$ cat config.mk
export PLATFORM = asap7
export DESIGN_NAME = irq_ctrl
export DESIGN_NICKNAME = d
export VERILOG_FILES = /design/src/rtl/irq_pkg.sv /design/src/rtl/irq_prio_enc.sv /design/src/rtl/irq_ctrl.sv
export SDC_FILE = /design/constraint.sdc
export NUM_CORES = 1
export LEC_CHECK = 0
export BUFFER_PORTS_ARGS = -buffer_cell BUFx4_ASAP7_75t_R
export CORE_MARGIN = 1
export CORE_UTILIZATION = 25
export CORNER = BC
export DETAILED_ROUTE_END_ITERATION = 6
export PLACE_DENSITY_LB_ADDON = 0.15
export SYNTH_ARGS = -nofsm -noshare
export SYNTH_HDL_FRONTEND = slang
export SYNTH_HIERARCHICAL = 1
export SYNTH_MINIMUM_KEEP_SIZE = 0
export SYNTH_SLANG_ARGS = --single-unit
$ cat constraint.sdc
# times in ps, capacitances in fF
create_clock -name clk -period 435 [get_ports clk]
set_input_delay 21.75 -clock clk [delete_from_list [all_inputs] [get_ports clk]]
set_output_delay 21.75 -clock clk [all_outputs]
set_load 2 [all_outputs]
$ cat src/rtl/irq_pkg.sv
// irq_pkg: shared definitions for the interrupt controller.
//   - irq_state_t : controller state (IDLE / ACTIVE / SERVICE)
//   - REG_*       : register offsets selected by addr (adr[3:2])
//   - VEC_*       : bit positions of the fields in the VEC register
//   - MAX_IRQ     : largest supported number of source lines
//   - IDX_W       : width of a source index (enough for 0..MAX_IRQ-1)
package irq_pkg;

    typedef enum logic [1:0] {
        IDLE    = 2'd0,
        ACTIVE  = 2'd1,
        SERVICE = 2'd2
    } irq_state_t;

    localparam logic [1:0] REG_PEND = 2'd0;
    localparam logic [1:0] REG_EN   = 2'd1;
    localparam logic [1:0] REG_MODE = 2'd2;
    localparam logic [1:0] REG_VEC  = 2'd3;

    localparam int VEC_VALID   = 31;
    localparam int VEC_INSVC   = 30;
    localparam int VEC_CUR_LSB = 8;
    localparam int VEC_TOP_LSB = 0;

    localparam int MAX_IRQ = 16;
    localparam int IDX_W   = 5;

endpackage

$ cat src/rtl/irq_prio_enc.sv
// irq_prio_enc: combinational lowest-index-first priority encoder.
// Ports:
//   req   in  num_irq  request vector (enabled & pending)
//   valid out 1        any request present
//   idx   out IDX_W    index of the lowest set bit; 0 when nothing is set
module irq_prio_enc
    import irq_pkg::*;
#(
    parameter int num_irq = 8
) (
    input  logic [num_irq-1:0] req,
    output logic               valid,
    output logic [IDX_W-1:0]   idx
);

    // Scan from the top down so the lowest set index is written last.
    always_comb begin
        valid = |req;
        idx   = '0;
        for (int i = num_irq - 1; i >= 0; i--) begin
            if (req[i]) begin
                idx = IDX_W'(i);
            end
        end
    end

endmodule

$ cat src/rtl/irq_ctrl.sv
// irq_ctrl: interrupt controller driving the CPU's single irq input.
// Latches up to num_irq source lines (edge or level per source), masks
// them, picks the lowest-numbered enabled pending source and runs a
// claim / end-of-interrupt handshake with the CPU.
// Ports:
//   clk      in  1        system clock
//   rst      in  1        synchronous active-high reset
//   stb      in  1        device select
//   we       in  1        write strobe (read when low)
//   addr     in  2        register select: PEND / EN / MODE / VEC
//   data_in  in  32       write data
//   data_out out 32       read data, combinational, 0 when stb is low
//   ack      out 1        equal to stb (no wait states)
//   irq_in   in  num_irq  source lines, clk-synchronous, active-high
//   irq_out  out 1        registered interrupt request
module irq_ctrl
    import irq_pkg::*;
#(
    parameter int num_irq = 8
) (
    input  logic               clk,
    input  logic               rst,
    input  logic               stb,
    input  logic               we,
    input  logic [1:0]         addr,
    input  logic [31:0]        data_in,
    output logic [31:0]        data_out,
    output logic               ack,
    input  logic [num_irq-1:0] irq_in,
    output logic               irq_out
);

    logic [num_irq-1:0] pend, en, mode, prev;
    logic [num_irq-1:0] pend_next, edge_set, clr, mode_chg, wdata, active;
    logic [IDX_W-1:0]   cur_idx, top_idx;
    logic               valid, wr, vec_rd, vec_rd_d, claim, eoi, irq_d;
    logic               unused_wdata_hi;
    irq_state_t         st, st_next;

    assign ack             = stb;
    assign wdata           = data_in[num_irq-1:0];
    assign unused_wdata_hi = ^data_in[31:num_irq];
    assign active          = pend & en;

    irq_prio_enc #(.num_irq(num_irq)) u_prio (
        .req   (active),
        .valid (valid),
        .idx   (top_idx)
    );

    // A claim fires only on the first cycle of a VEC read, so a read held
    // across several cycles claims once.
    assign wr     = stb & we;
    assign vec_rd = stb & ~we & (addr == REG_VEC);
    assign claim  = vec_rd & ~vec_rd_d & valid & (st != SERVICE);
    assign eoi    = wr & (addr == REG_VEC) & (st == SERVICE);

    // Edge sources: a new edge beats any clear in the same cycle.
    // Level sources simply track the line. A MODE change drops the bit.
    always_comb begin
        edge_set = irq_in & ~prev;
        clr      = '0;
        mode_chg = '0;
        if (wr && addr == REG_PEND) begin
            clr = wdata;
        end
        for (int i = 0; i < num_irq; i++) begin
            if (claim && top_idx == IDX_W'(i)) begin
                clr[i] = 1'b1;
            end
        end
        if (wr && addr == REG_MODE) begin
            mode_chg = wdata ^ mode;
        end
        pend_next = ((mode & (edge_set | (pend & ~clr))) | (~mode & irq_in))
                    & ~mode_chg;
    end

    always_ff @(posedge clk) begin
        if (rst) begin
            prev     <= '0;
            pend     <= '0;
            en       <= '0;
            mode     <= '0;
            cur_idx  <= '0;
            vec_rd_d <= 1'b0;
        end else begin
            prev     <= irq_in;
            pend     <= pend_next;
            vec_rd_d <= vec_rd;
            if (wr && addr == REG_EN) begin
                en <= wdata;
            end
            if (wr && addr == REG_MODE) begin
                mode <= wdata;
            end
            if (claim) begin
                cur_idx <= top_idx;
            end
        end
    end

    // State register; irq_out is registered alongside it so it always
    // equals (st == ACTIVE).
    always_ff @(posedge clk) begin
        if (rst) begin
            st      <= IDLE;
            irq_out <= 1'b0;
        end else begin
            st      <= st_next;
            irq_out <= irq_d;
        end
    end

    // A claim from IDLE covers a read racing the IDLE->ACTIVE step.
    // SERVICE always returns through IDLE so valid is re-evaluated.
    always_comb begin
        st_next = st;
        case (st)
            IDLE: begin
                if (claim)      st_next = SERVICE;
                else if (valid) st_next = ACTIVE;
            end
            ACTIVE: begin
                if (claim)       st_next = SERVICE;
                else if (!valid) st_next = IDLE;
            end
            SERVICE: begin
                if (eoi) st_next = IDLE;
            end
            default: st_next = IDLE;
        endcase
    end

    always_comb begin
        irq_d = (st_next == ACTIVE);
    end

    always_comb begin
        data_out = '0;
        if (stb) begin
            case (addr)
                REG_PEND: data_out = 32'(pend);
                REG_EN:   data_out = 32'(en);
                REG_MODE: data_out = 32'(mode);
                REG_VEC: begin
                    data_out[VEC_VALID]               = valid;
                    data_out[VEC_INSVC]               = (st == SERVICE);
                    data_out[VEC_CUR_LSB +: IDX_W]    = cur_idx;
                    data_out[VEC_TOP_LSB +: IDX_W]    = top_idx;
                end
                default: data_out = '0;
            endcase
        end
    end

endmodule

Yosys cells after proc, flatten, opt, wreduce, memory -nomap -nowiden

Index checks and enable logic that the tools add are counted.

Bitwise logic cells: 23
Multiplexer cells: 29
Reduce and logical (&&, ||, !) cells: 16
Eq/ne operators: 14

Operator list:

| kind                                                 | number |
|---|---|
| AND 8 bit                                            | 6 |
| 2-to-1 mux 32 bit                                    | 1 |
| NOT 8 bit                                            | 4 |
| 2-to-1 mux 3 bit                                     | 8 |
| equality test 5 x 3 -> 1 bit (second input constant) | 4 |
| case mux 5 bit (4 select lines)                      | 1 |
| 2-to-1 mux 8 bit                                     | 2 |
| OR 8 bit                                             | 2 |
| logical AND 1 bit                                    | 11 |
| equality test 5 x 2 -> 1 bit (second input constant) | 2 |
| 2-to-1 mux 2 bit                                     | 5 |
| case mux 5 bit (2 select lines)                      | 1 |
| case mux 3 bit (3 select lines)                      | 1 |
| AND 1 bit                                            | 8 |
| 2-to-1 mux 1 bit                                     | 8 |
| OR reduction 8 bit                                   | 1 |
| bitwise XOR 8 bit                                    | 1 |
| equality test 2 x 1 -> 1 bit (second input constant) | 3 |
| equality test 2 bit (second input constant)          | 3 |
| case mux 2 bit (3 select lines)                      | 1 |
| equality test 5 x 1 -> 1 bit (second input constant) | 1 |
| zero test 5 bit                                      | 1 |
| zero test 2 bit                                      | 2 |
| case mux 2 bit (2 select lines)                      | 1 |
| 3 further kinds                                      | 4 |

Register bits after elaboration: 41
Logic and storage cells: 90

Longest topological paths before layout

Gate-level depths: netlist of run 1.

Depth after elaboration: 18
Mapped depth: 8
Gate-level depth less buffers: 8

Cells and area by module

Netlist of run 1, hierarchy kept.

By module, submodules not included:

| module       | instances | area each (um^2) | seq. area each (um^2) | cells each |
|---|---|---|---|---|
| irq_ctrl     | 1         | 35.998           | 11.664                | 283 |
| irq_prio_enc | 1         | 1.618            | 0.000                 | 20 |

Worst setup path before layout of run 1

Ideal clock, no wire load.

Path type: register -> register
Start point: reg en[4]
End point: reg cur_idx[0]
Cell stages (with the launch flop): 7
Path slack: 238.8 ps
Path buffers: 1
Required time: 422.2 ps
Arrival time: 183.4 ps
Cells stage by stage: DFFHQNx1 > NOR2x1 > OR4x1 > OR4x2 > BUFx3 > NAND3x1 > AOI211x1

Elaborated cells between the ends (all ways): 9

RTL lines:

| item                    | line               | text |
|---|---|---|
| start, declared         | irq_ctrl.sv:33     | `logic [num_irq-1:0] pend, en, mode, prev;` |
| start signal, assigned  | irq_ctrl.sv:92     | `en <= wdata;` |
| AND 8 bit               | irq_ctrl.sv:43     | `assign active = pend & en;` |
| net active[4]           | irq_ctrl.sv:34     | `logic [num_irq-1:0] pend_next, edge_set, clr, mode_chg, wdata, active;` |
| OR reduction 8 bit      | irq_prio_enc.sv:18 | `valid = \|req;` |
| net valid               | irq_ctrl.sv:36     | `logic valid, wr, vec_rd, vec_rd_d, claim, eoi, irq_d;` |
| AND 1 bit (2 in series) | irq_ctrl.sv:55     | `assign claim = vec_rd & ~vec_rd_d & valid & (st != SERVICE);` |
| end signal, assigned    | irq_ctrl.sv:98     | `cur_idx <= top_idx;` |
| end, declared           | irq_ctrl.sv:35     | `logic [IDX_W-1:0] cur_idx, top_idx;` |

The timed path passes the listed nets, and every way through them passes these cells.
A chain may end at the register's enable or synchronous reset.

Worst setup path after layout of run 1

Start point: reg en[4]
End point: out data_out[31]

Cells in the longest elaborated chain, start to end: 4

RTL lines:

| item                            | line               | text |
|---|---|---|
| AND 8 bit                       | irq_ctrl.sv:43     |  |
| net active[4]                   | irq_ctrl.sv:34     |  |
| OR reduction 8 bit              | irq_prio_enc.sv:18 |  |
| net valid                       | irq_ctrl.sv:36     |  |
| case mux 2 bit (2 select lines) | irq_ctrl.sv:142    | `case (addr)` |
| 2-to-1 mux 32 bit               | irq_ctrl.sv:141    | `if (stb) begin` |
| end, declared                   | irq_ctrl.sv:27     | `output logic [31:0] data_out,` |

The timed path passes the listed nets, and every way through them passes these cells.

==> results by group, run 1 <==
Outcome
  – Outcome: finished, final reports clean

Clock tree
  – CTS Buf Count: 5
  – Root Buffer Master: BUFx4
  – H-Tree Depth: 2
  – Clock Tree Buf Depth: 2
  – Clock Pin Slew Worst Setup and Hold Paths: 19 ps
  – CTS Sinks: 40
  – CTS tree: done
  – Clock Latency Late Sink: 43 ps

Cells and area
  – Area growth syn-to-layout: 14.3%
  – Fillcell total: 728
  – Share of layout cells above drive strength 1: 34.0%
  – Layout Nets: 380
  – Non-filler cells, final: 425
  – Antenna cells: 0

Setup path
  – WP buf/inv: 1
  – CP peak stage delay: 48 ps
  – CP Capture Type: output port
  – Crit path arrival time: 231 ps
  – CP max stage cell: DFFHQNx1
  – Crit path launch type: register
  – Critical path class: register to output port
  – CP cell instances: NOR2x1, OR4x1, OR4x2, AND2x2, BUFx4
  – CP delay by family, top: simple AND/OR/NAND/NOR gates
  – Required time worst endpoint: 413 ps
  – Crit path max fanout: 11

Logic synthesis
  – Ys flop type: DFFHQNx1
  – Most frequent cells after synthesis: 40 x DFFHQNx1, 28 x BUFx2, 25 x INVx1
  – Unique masters post-synth: 32
  – Sequential share of the synthesized area: 31.0%
  – #FFs+latches synth: 40
  – Count leader, synth: DFFHQNx1
  – Syn. warnings: 33
  – Post-Syn Area: 37.6 µm²
  – Yosys top cell area share: 31.0%
  – Fraction of registers with async set/reset: 0%
  – Avg Cell Area, Syn: 0.124 µm²
  – Leading post-synthesis cells by cell area: DFFHQNx1 31%, OA211x2 6.8%, BUFx2 5.4%, AND4x1 5.4%, NAND2x1 5.3%
  – Synth Instances: 303
  – Area leader, netlist: DFFHQNx1

GRT
  – Vias in the first global route: 2557
  – Total GRT Usage: 5.47%
  – Largest net degree at the start of global routing: 29
  – GRT overflow: 0
  – First-pass GRT wire length: 1.38 mm

Timing
  – Fmax achieved: 3.95 GHz
  – Worst slew margin: 63.4%
  – Final Critical Period: 253 ps
  – RSZ-0062 raised after global routing: false
  – Smallest setup slack after layout: 182 ps
  – Final TNS setup: 0 ps
  – Tightest Pin Transition: 117 ps
  – Layout Skew: 2.33 ps
  – # setup viols final: 0
  – Hold Vio Cnt, Final: 0
  – Fin. max-slew vios: 0
  – Tcrit/Tclk final: 58.2%

Floorplanning
  – Die Span Y: 14.3 µm
  – Die area: 204 µm²
  – Num ports: 80
  – Core Box Area: 148 µm²
  – Die width: 14.3 µm
  – Initial Utilization: 25.4%
  – Cell Rows: 45

Pwr
  – Switching portion of total power: 28.9%
  – Clk pwr share: 31.4%
  – Flop pwr share: 48.1%
  – P_int: 222 µW
  – P per Cell Area: 7240 nW/µm²
  – VDD IR max: 1.35 mV
  – Static leakage: 24.8 nW
  – Combinational share of power: 20.4%
  – P_sw: 89.9 µW

Place
  – GPL Wtd Cong: 0.526
  – Post-Place Cells: 409
  – Post-DP HPWL: 631 µm
  – IO Port Bufs: 38
  – Pre-CTS setup slack: 229 ps

Detailed routing
  – DR iter-0 viols: 62
  – Post-route DRC: 0
  – Routed vias/inst: 6.39
  – Drt wl/cell: 2.14 µm
  – Routed WL: 909 µm
  – Drt pass-1 iters: 4
  – Via count: 2714
  – Final ANT Viol Nets: 0

Run
  – Max-cap violations: 0

Hold path
  – Worst Hold Class: input port to register
worst reg2reg max path: stages, from the launching register on:
cell,delay (ps)
DFFHQNx1,48
NOR2x1,17
OR4x1,31
OR4x2,46
AND5x2,36
AOI221x1,14
sequential cells by signal (all words and copies together) (netlist names):
name,flops
cur_idx,5
en,8
irq_out,1
mode,8
pend,8
prev,8
st,1
vec_rd_d,1
cells in the final DEF, fill, tap and decap left out:
| cell type | synthesis | final |
|---|---|---|
| AND5x2 | 2 | 2 |
| OR4x1 | 2 | 2 |
| NOR2x1 | 22 | 22 |
| BUFx2 | 28 | 9 |
| INVx2 | 1 | 1 |
| OAI21x1 | 9 | 9 |
| INVx1 | 25 | 25 |
| OR2x2 | 1 | 1 |
| INVx3 | 0 | 1 |
| TIELOx1 | 2 | 19 |
| AOI221x1 | 8 | 8 |
| INVx4 | 1 | 1 |
| AND3x4 | 1 | 1 |
| AND4x1 | 20 | 20 |
| AO221x1 | 1 | 1 |
| BUFx4 | 0 | 43 |
| NAND2x1 | 23 | 23 |
| OR4x2 | 1 | 1 |
| OA211x2 | 22 | 22 |
| OA21x2 | 2 | 2 |
| AND3x1 | 4 | 4 |
| AOI211x1 | 5 | 5 |
| AND2x2 | 20 | 20 |
| DFFHQNx1 | 40 | 40 |
| AO21x1 | 22 | 22 |
| OAI22x1 | 3 | 3 |
| BUFx12 | 0 | 1 |
| XNOR2x2 | 8 | 8 |
| AND4x2 | 1 | 1 |
| NAND3x1 | 3 | 3 |
| OR3x1 | 15 | 15 |
cell families (layout without fill, tap and decap cells):
family                 count (synthesis)  after routing  share of synthesized area [%]
other                                  2             19                          0.233
buffers and inverters                 66             81                           12.1
flip-flops                            40             40                           31.0
XOR/XNOR                               8              8                           3.41
AO/OA/AOI/OAI                         72             72                           23.5
AND/OR/NAND/NOR                      115            115                           29.7
per-stage QoR:
| step | total power [mW] | cell area, µm² | util, % | hold WS, ps |
|---|---|---|---|---|
| after global placement | 0.217 | 41.5 | 28.0 | 41.7 |
| after detailed placement | 0.217 | 41.5 | 28.0 | 41.7 |
| after floorplan | 0.207 | 38.4 | - | 24.7 |
| after CTS | 0.313 | 43.0 | 29.0 | 0.250 |
| final | 0.311 | 43.0 | 29.0 | 1.88 |
| after global routing | 0.321 | 43.0 | 29.0 | 0.465 |
layout make-up:
type / instances / area [µm²] / area share, %
Tie cell: 19 / 0.831 / 1.93
Clock buffer: 7 / 0.816 / 1.90
Timing Repair Buffer: 46 / 4.46 / 10.4
Clock inverter: 1 / 0.0729 / 0.169
Sequential cell: 40 / 11.7 / 27.1
Tap cell: 90 / 2.62 / 6.10
Inverter: 27 / 1.24 / 2.88
Multi-Input combinational cell: 195 / 21.3 / 49.5
worst paths after layout:
path / cells past startpoint / slack (ps) / startpoint / endpoint
worst min-delay path: 2 / 2 / rst / cur_idx[0]
worst max-delay path: 5 / 182 / en[4] / data_out[31]
worst max register to register: 5 / 231 / en[4] / pend[1]
worst min register to register: 1 / 42 / cur_idx[0] / cur_idx[0]
power groups by stage:
stage	sequential, mW	clock, mW	combinational, mW
after floorplan	0.154	0	0.0526
after global placement	0.155	0	0.0622
after detailed placement	0.155	0	0.0623
after CTS	0.150	0.0992	0.0640
after global routing	0.150	0.104	0.0673
final	0.150	0.0979	0.0637
repair_timing:
action	in CTS	in global routing
hold buffers	8	0
setup buffers	0	0
resized for setup	0	0
endpoints found under the hold margin	16	0
routing by layer:
metal / up-vias / part of all wire (%) / routed length, µm / global-route usage (%)
M7: - / 0 / 0 / 0
M6: 0 / 0 / 0 / 0
M5: 0 / 3.7 / 34 / 1.89
M4: 37 / 5.5 / 50 / 1.47
M3: 119 / 46 / 418 / 10.7
M2: 1478 / 45 / 405 / 12.6
M1: 1080 / - / - / -
No activity file was read; power rests on OpenSTA's default activity.
==> run 2, diff against run 1 <==
- ABC_AREA: not set -> 1
- clock period: 435 -> 206 ps (I/O delays scaled with it)
==> run 2 against run 1 <==
  * The run now ends with negative setup slack unresolved
  * Largest power group unchanged
  * Total power is 110% higher
  * Register-to-register slack worse by 220 ps
  * Worst setup slack worse by 190 ps
  * Clock power is 87% higher
  * Largest cell class unchanged
  * Flip-flop and latch count stayed put
  * Wire length is 5.5% lower
  * Critical endpoint is now data_out[2]
  * Die area is 0.34% lower
  * Count of clock-buffer cells in the layout is 1 higher
  * Cell count is 15% higher
==> results by group, run 2 <==
Setup path
  – CP Capture Type: output port (unchanged)
  – FF-to-FF path depth: 10 (was 5)
  – FF-to-FF Start: pend[4] (was en[4])
  – Crit path arrival time: 202 ps (was 231 ps)
  – Critical path class: register to output port (unchanged)
  – Required time worst endpoint: 196 ps (was 413 ps)
  – Crit path launch type: register (unchanged)
  – Worst reg2reg setup slack: 14 ps (was 231 ps)
  – Crit path max fanout: 2 (was 11)
  – RR Endpoint: pend[3] (was pend[1])

Cells and area
  – Most common cell after layout, fill and taps aside: INVx1 (was BUFx4)
  – Share of layout cells above drive strength 1: 42.7% (was 34.0%)
  – Most frequent cells in the layout: 46 x INVx1, 40 x DFFHQNx1, 39 x BUFx4 (was 43 x BUFx4, 40 x DFFHQNx1, 25 x INVx1)
  – Fillcell total: 774 (was 728)
  – Area growth syn-to-layout: 26.5% (was 14.3%)
  – Antenna cells: 0 (unchanged)
  – Layout Nets: 443 (was 380)

Hold path
  – Hold Crit Start: data_in[2] (was rst)
  – Worst Hold Class: input port to register (unchanged)
  – Hold Path Sink: pend[2] (was cur_idx[0])
  – Hold path cells: 5 (was 2)

Detailed routing
  – Via count: 2805 (was 2714)
  – Drt pass-1 iters: 4 (unchanged)
  – Post-route DRC: 0 (unchanged)
  – Routed vias/inst: 5.75 (was 6.39)
  – DR iter-0 viols: 42 (was 62)
  – Routed WL: 859 µm (was 909 µm)
  – Final ANT Viol Nets: 0 (unchanged)
  – Drt wl/cell: 1.76 µm (was 2.14 µm)

Timing
  – Final TNS setup: -16.4 ps (was 0 ps)
  – Tcrit/Tclk final: 103%
  – Smallest setup slack after layout: -6.33 ps (was 182 ps)
  – Hold Vio Cnt, Final: 0 (unchanged)
  – Tightest Pin Transition: 71.7 ps (was 117 ps)
  – Worst slew margin: 77.6% (was 63.4%)
  – Layout Skew: 1.90 ps (was 2.33 ps)
  – Fin. max-slew vios: 0 (unchanged)
  – RSZ-0062 raised after global routing: true (was false)
  – Final Critical Period: 212 ps
  – Fmax achieved: 4.71 GHz
  – # setup viols final: 3 (was 0)

GRT
  – Largest net degree at the start of global routing: 21 (was 29)
  – Total GRT Usage: 5.66% (was 5.47%)
  – First-pass GRT wire length: 1.37 mm (was 1.38 mm)
  – Vias in the first global route: 2759 (was 2557)
  – GRT overflow: 0 (unchanged)

Outcome
  – Outcome: finished with violations (was finished, final reports clean)
  – Failing checks: negative setup slack

Pwr
  – Total Power: 641 µW (was 311 µW)
  – VDD IR max: 3.10 mV (was 1.35 mV)
  – P per Cell Area: 13500 nW/µm² (was 7240 nW/µm²)
  – Static leakage: 30.5 nW (was 24.8 nW)

Place
  – IO Port Bufs: 38 (unchanged)
  – Post-DP HPWL: 607 µm (was 631 µm)
  – GPL Wtd Cong: 0.554 (was 0.526)

Logic synthesis
  – Count leader, synth: INVx1 (was DFFHQNx1)
  – Area leader, netlist: DFFHQNx1 (unchanged)
  – Fraction of registers with async set/reset: 0% (unchanged)
  – Synth Instances: 315 (was 303)
  – Syn. warnings: 33 (unchanged)
  – Unique masters post-synth: 27 (was 32)
  – Avg Cell Area, Syn: 0.119 µm² (was 0.124 µm²)
  – Post-Syn Area: 37.5 µm² (was 37.6 µm²)
  – Sequential share of the synthesized area: 31.1% (was 31.0%)
  – Most frequent cells after synthesis: 46 x INVx1, 40 x DFFHQNx1, 27 x BUFx2 (was 40 x DFFHQNx1, 28 x BUFx2, 25 x INVx1)
  – #FFs+latches synth: 40 (unchanged)
  – Leading post-synthesis cells by cell area: DFFHQNx1 31%, OAI21x1 6.8%, OA21x2 6.3%, AOI21x1 6.2%, INVx1 5.4% (was DFFHQNx1 31%, OA211x2 6.8%, BUFx2 5.4%, AND4x1 5.4%, NAND2x1 5.3%)
  – Yosys top cell area share: 31.1% (was 31.0%)
  – Ys flop type: DFFHQNx1 (unchanged)

Clock tree
  – CTS tree: done (unchanged)
  – CTS Sinks: 40 (unchanged)
  – Clock Pin Slew Worst Setup and Hold Paths: 18 ps (was 19 ps)
  – Clock Tree Buf Depth: 2 (unchanged)
  – CTS Buf Count: 5 (unchanged)
  – Root Buffer Master: BUFx4 (unchanged)
  – H-Tree Depth: 2 (unchanged)
  – Clock Latency Late Sink: 43 ps (about the same)

Floorplanning
  – Die Span Y: 14.2 µm (was 14.3 µm)
  – Core Box Area: 148 µm² (unchanged)
  – Num ports: 80 (unchanged)
  – Initial Utilization: 25.3% (was 25.4%)
  – Die area: 203 µm² (was 204 µm²)
  – Die width: 14.2 µm (was 14.3 µm)
  – Cell Rows: 45 (unchanged)

Run
  – Max-cap violations: 0 (unchanged)
## run 2: timing repair
action,in CTS,in global routing
endpoints found under the hold margin,33,0
setup buffers,15,1
pin swaps,13,12
hold buffers,27,0
setup endpoints to repair,4,16
resized for setup,6,4
## run 2: power breakdown
part | total (mW) | switching (mW) | internal, mW
combinational | 0.146 | 0.0731 | 0.0728
sequential | 0.312 | 0.00847 | 0.304
clock | 0.183 | 0.101 | 0.0823
## run 2: how the worst max path moves through the flow
| stage | start | end | slack (ps) | depth (start not counted) |
|---|---|---|---|---|
| after floorplan | en[2] | cur_idx[3] | 20 | 8 |
| after global placement | en[3] | pend[5] | 13 | 8 |
| after detailed placement | en[3] | pend[5] | 12 | 8 |
| after CTS | en[4] | data_out[1] | -18 | 9 |
| after global routing | pend[5] | data_out[0] | -17 | 9 |
| final | pend[0] | data_out[2] | -6 | 7 |
## run 2: cells by family after synthesis
logic type / count (synthesis) / synth area share (%)
other: 2 / 0.233
and+or+nand+nor: 86 / 23.1
buffers and inverters: 81 / 12.9
AOI/OAI and AO/OA: 98 / 29.2
DFF: 40 / 31.1
xor gates and xnor gates: 8 / 3.42
## run 2: per-layer routing
metal | wire length [µm] | global-route usage, % | vias up | part of all wire (%)
M4 | 61 | 2.48 | 32 | 7.1
M1 | - | - | 1155 | -
M2 | 373 | 13.0 | 1505 | 43
M3 | 390 | 10.4 | 113 | 45
M5 | 33 | 1.85 | 0 | 3.8
M6 | 0 | 0 | 0 | 0
M7 | 0 | 0 | - | 0
## run 2: stage by stage
| stage | std cells | utilization [%] | cell area (µm²) | hold slack [ps] | worst slack (ps) |
|---|---|---|---|---|---|
| after detailed placement | 441 | 29.2 | 43.3 | 29.6 | 12.5 |
| after global routing | 488 | 32.0 | 47.4 | 0.942 | -17.3 |
| after CTS | 490 | 32.0 | 47.4 | 0.455 | -17.7 |
| after global placement | 441 | 29.2 | 43.3 | 29.5 | 13.3 |
| final | 488 | 32.0 | 47.4 | 2.57 | -6.33 |
| after floorplan | 332 | - | 38.2 | 10.5 | 20.1 |
## run 2: final cells by class
| class | instances | area [µm²] | area share, % |
|---|---|---|---|
| inverter | 50 | 2.29 | 4.83 |
| multi-input combinational | 192 | 20.9 | 44.2 |
| tie | 19 | 0.831 | 1.75 |
| tap | 90 | 2.62 | 5.54 |
| timing repair buffer | 89 | 8.27 | 17.4 |
| sequential | 40 | 11.7 | 24.6 |
| clock buffer | 8 | 0.773 | 1.63 |
## run 2: critical path, stage by stage (launching register included)
cell      delay, ps
DFFHQNx1         42
NOR2x1           15
INVx1            12
AND3x1           23
OA21x2           19
AO22x1           16
OA21x2           17
BUFx6f           12
==> run 3, diff against run 2 <==
- CAP_MARGIN: not set -> 20
- PLACE_DENSITY: not set -> 0.47
- PLACE_DENSITY_LB_ADDON: 0.15 -> not set
==> run 3 against run 2 <==
  * Worst setup slack improved by 1.0 ps
  * Clock skew increased by 0.27 ps
  * Total power increased by 0.54%
  * Critical endpoint unchanged
  * Largest cell class unchanged
  * Non-clock buffer count increased by 6
  * Critical path depth unchanged
  * Critical path type unchanged
  * Utilization increased by 0.46 points
  * Combinational power increased by 3%
  * Fmax increased by 0.49%
  * Final area increased by 1.4%
  * Clock power about the same
  * The flow still finishes with violations (negative setup slack)
  * Global-route usage decreased by 0.39 points
  * Via count increased by 0.14%
==> results by group, run 3 (synthesis gave the netlist of run 2 again) <==
Outcome
  – Outcome: finished with violations (unchanged)
  – Failing checks: negative setup slack (unchanged)

Place
  – Post-Place Cells: 441 (unchanged)
  – Post-DP HPWL: 602 µm (was 607 µm)
  – IO Port Bufs: 38 (unchanged)
  – Pre-CTS setup slack: 14.3 ps (was 12.5 ps)
  – GPL Wtd Cong: 0.557 (was 0.554)
  – Cell area after placement: 43.3 µm² (about the same)

Timing
  – Fin. max-slew vios: 0 (unchanged)
  – Worst slew margin: 82.0% (was 77.6%)
  – # setup viols final: 2 (was 3)
  – Smallest setup slack after layout: -5.29 ps (was -6.33 ps)
  – Tcrit/Tclk final: 103% (about the same)
  – Fmax achieved: 4.73 GHz (was 4.71 GHz)
  – Hold Vio Cnt, Final: 0 (unchanged)
  – RSZ-0062 raised after global routing: true (unchanged)
  – Layout Skew: 2.17 ps (was 1.90 ps)
  – Tightest Pin Transition: 57.7 ps (was 71.7 ps)
  – Final Critical Period: 211 ps (was 212 ps)

Cells and area
  – Fillcell total: 744 (was 774)
  – Most common cell after layout, fill and taps aside: INVx1 (unchanged)
  – Antenna cells: 0 (unchanged)
  – Cell area after layout: 48.1 µm² (was 47.4 µm²)
  – Share of layout cells above drive strength 1: 44.3% (was 42.7%)
  – Final core occ: 32.4% (was 32.0%)
  – Layout Nets: 449 (was 443)
  – Most frequent cells in the layout: 44 x INVx1, 40 x BUFx4, 40 x DFFHQNx1 (was 46 x INVx1, 40 x DFFHQNx1, 39 x BUFx4)
  – Non-filler cells, final: 494 (was 488)
  – Area growth syn-to-layout: 28.3% (was 26.5%)

Setup path
  – Crit path launch type: register (unchanged)
  – CP cell instances: NOR2x1, NOR2x2, AND3x1, OA21x2, AO22x1, OA21x2, BUFx6f (was NOR2x1, INVx1, AND3x1, OA21x2, AO22x1, OA21x2, BUFx6f)
  – CP max stage cell: DFFHQNx1 (unchanged)
  – CP Capture Type: output port (unchanged)
  – Crit path arrival time: 201 ps (was 202 ps)
  – Critical path class: register to output port (unchanged)
  – Crit path max fanout: 2 (unchanged)
  – CP peak stage delay: 42 ps (about the same)
  – Most used cell, CP: OA21x2 (unchanged)
  – Required time worst endpoint: 196 ps (about the same)

Detailed routing
  – M3 WL post-DR: 376 µm (was 390 µm)
  – DR iter-0 viols: 65 (was 42)
  – Final ANT Viol Nets: 0 (unchanged)
  – Drt wl/cell: 1.69 µm (was 1.76 µm)
  – Routed vias/inst: 5.69 (was 5.75)
  – Routed WL: 833 µm (was 859 µm)
  – M2 Routed Length: 359 µm (was 373 µm)
  – Via count: 2809 (was 2805)
  – Post-route DRC: 0 (unchanged)
  – Drt pass-1 iters: 3 (was 4)
  – M4 WL: 55 µm (was 61 µm)

Clock tree
  – CTS Sinks: 40 (unchanged)
  – Clock Pin Slew Worst Setup and Hold Paths: 18 ps (about the same)
  – CTS tree: done (unchanged)
  – CTS Buf Count: 5 (unchanged)
  – Clock Latency Late Sink: 43 ps (about the same)
  – Clock Tree Buf Depth: 2 (unchanged)
  – H-Tree Depth: 2 (unchanged)
  – Root Buffer Master: BUFx4 (unchanged)

GRT
  – Total GRT Usage: 5.27% (was 5.66%)
  – Largest net degree at the start of global routing: 20 (was 21)
  – GRT overflow: 0 (unchanged)
  – Vias in the first global route: 2629 (was 2759)
  – First-pass GRT wire length: 1.28 mm (was 1.37 mm)

Floorplanning
  – Initial Utilization: 25.3% (unchanged)
  – Cell Rows: 45 (unchanged)
  – Die Span Y: 14.2 µm (unchanged)
  – Die width: 14.2 µm (unchanged)
  – Num ports: 80 (unchanged)
  – Core Box Area: 148 µm² (unchanged)
  – Die area: 203 µm² (unchanged)

Pwr
  – Total Power: 645 µW (was 641 µW)
  – P per Cell Area: 13400 nW/µm² (was 13500 nW/µm²)
  – VDD IR max: 3.15 mV (was 3.10 mV)
  – Static leakage: 31.4 nW (was 30.5 nW)

Run
  – Max-cap violations: 0 (unchanged)

Hold path
  – Worst Hold Class: input port to register (unchanged)
run 3: repair_timing:
item / in CTS / in global routing
setup endpoints to repair: 4 / 10
setup buffers: 13 / 5
pin swaps: 17 / 19
resized for setup: 7 / 7
hold buffers: 30 / 0
hold endpoints to repair: 33 / 0
run 3: through the flow:
step	hold WS, ps	TNS (ps)
finish	2.43	-8.74
global placement	29.7	0
global route	0.735	-42.0
CTS	1.09	-19.3
floorplan	10.5	0
detailed placement	29.7	0
run 3: per-layer routing:
metal  global-route usage, %  part of all wire (%)  vias to the layer above
M7                         0                     0                        -
M6                         0                     0                        0
M5                      2.27                   4.8                        0
M4                      1.80                   6.6                       36
M3                      9.68                    45                      108
M2                      12.1                    43                     1498
M1                         -                     -                     1167
run 3: cell type report:
type,count,area (µm²),share of cell area [%]
multi-input combinational,192,21.0,43.7
sequential,40,11.7,24.3
timing repair buffer,95,8.84,18.4
tap,90,2.62,5.46
inverter,50,2.32,4.82
tie,19,0.831,1.73
clock buffer,8,0.773,1.61
run 3: path summary, 6_finish.rpt:
path         startpoint     endpoint  slack, ps  cells past startpoint
min reg2reg     prev[7]      pend[7]         38                      2
max               en[2]  data_out[2]         -5                      7
min          data_in[6]      pend[6]          2                      5
max reg2reg       en[2]      pend[0]          4                     11
run 3: power breakdown:
part / leakage [nW] / switching, mW / total (mW) / internal, mW
clock network: 0.554 / 0.0998 / 0.182 / 0.0823
registers: 6.50 / 0.00843 / 0.312 / 0.304
logic: 24.3 / 0.0742 / 0.150 / 0.0761
run 3: critical path: cells and delay by family (launching register included):
| kind | cells | cell delay, ps |
|---|---|---|
| buffers and inverters | 1 | 13 |
| DFF | 1 | 42 |
| and+or+nand+nor | 3 | 48 |
| AOI/OAI and AO/OA | 3 | 54 |
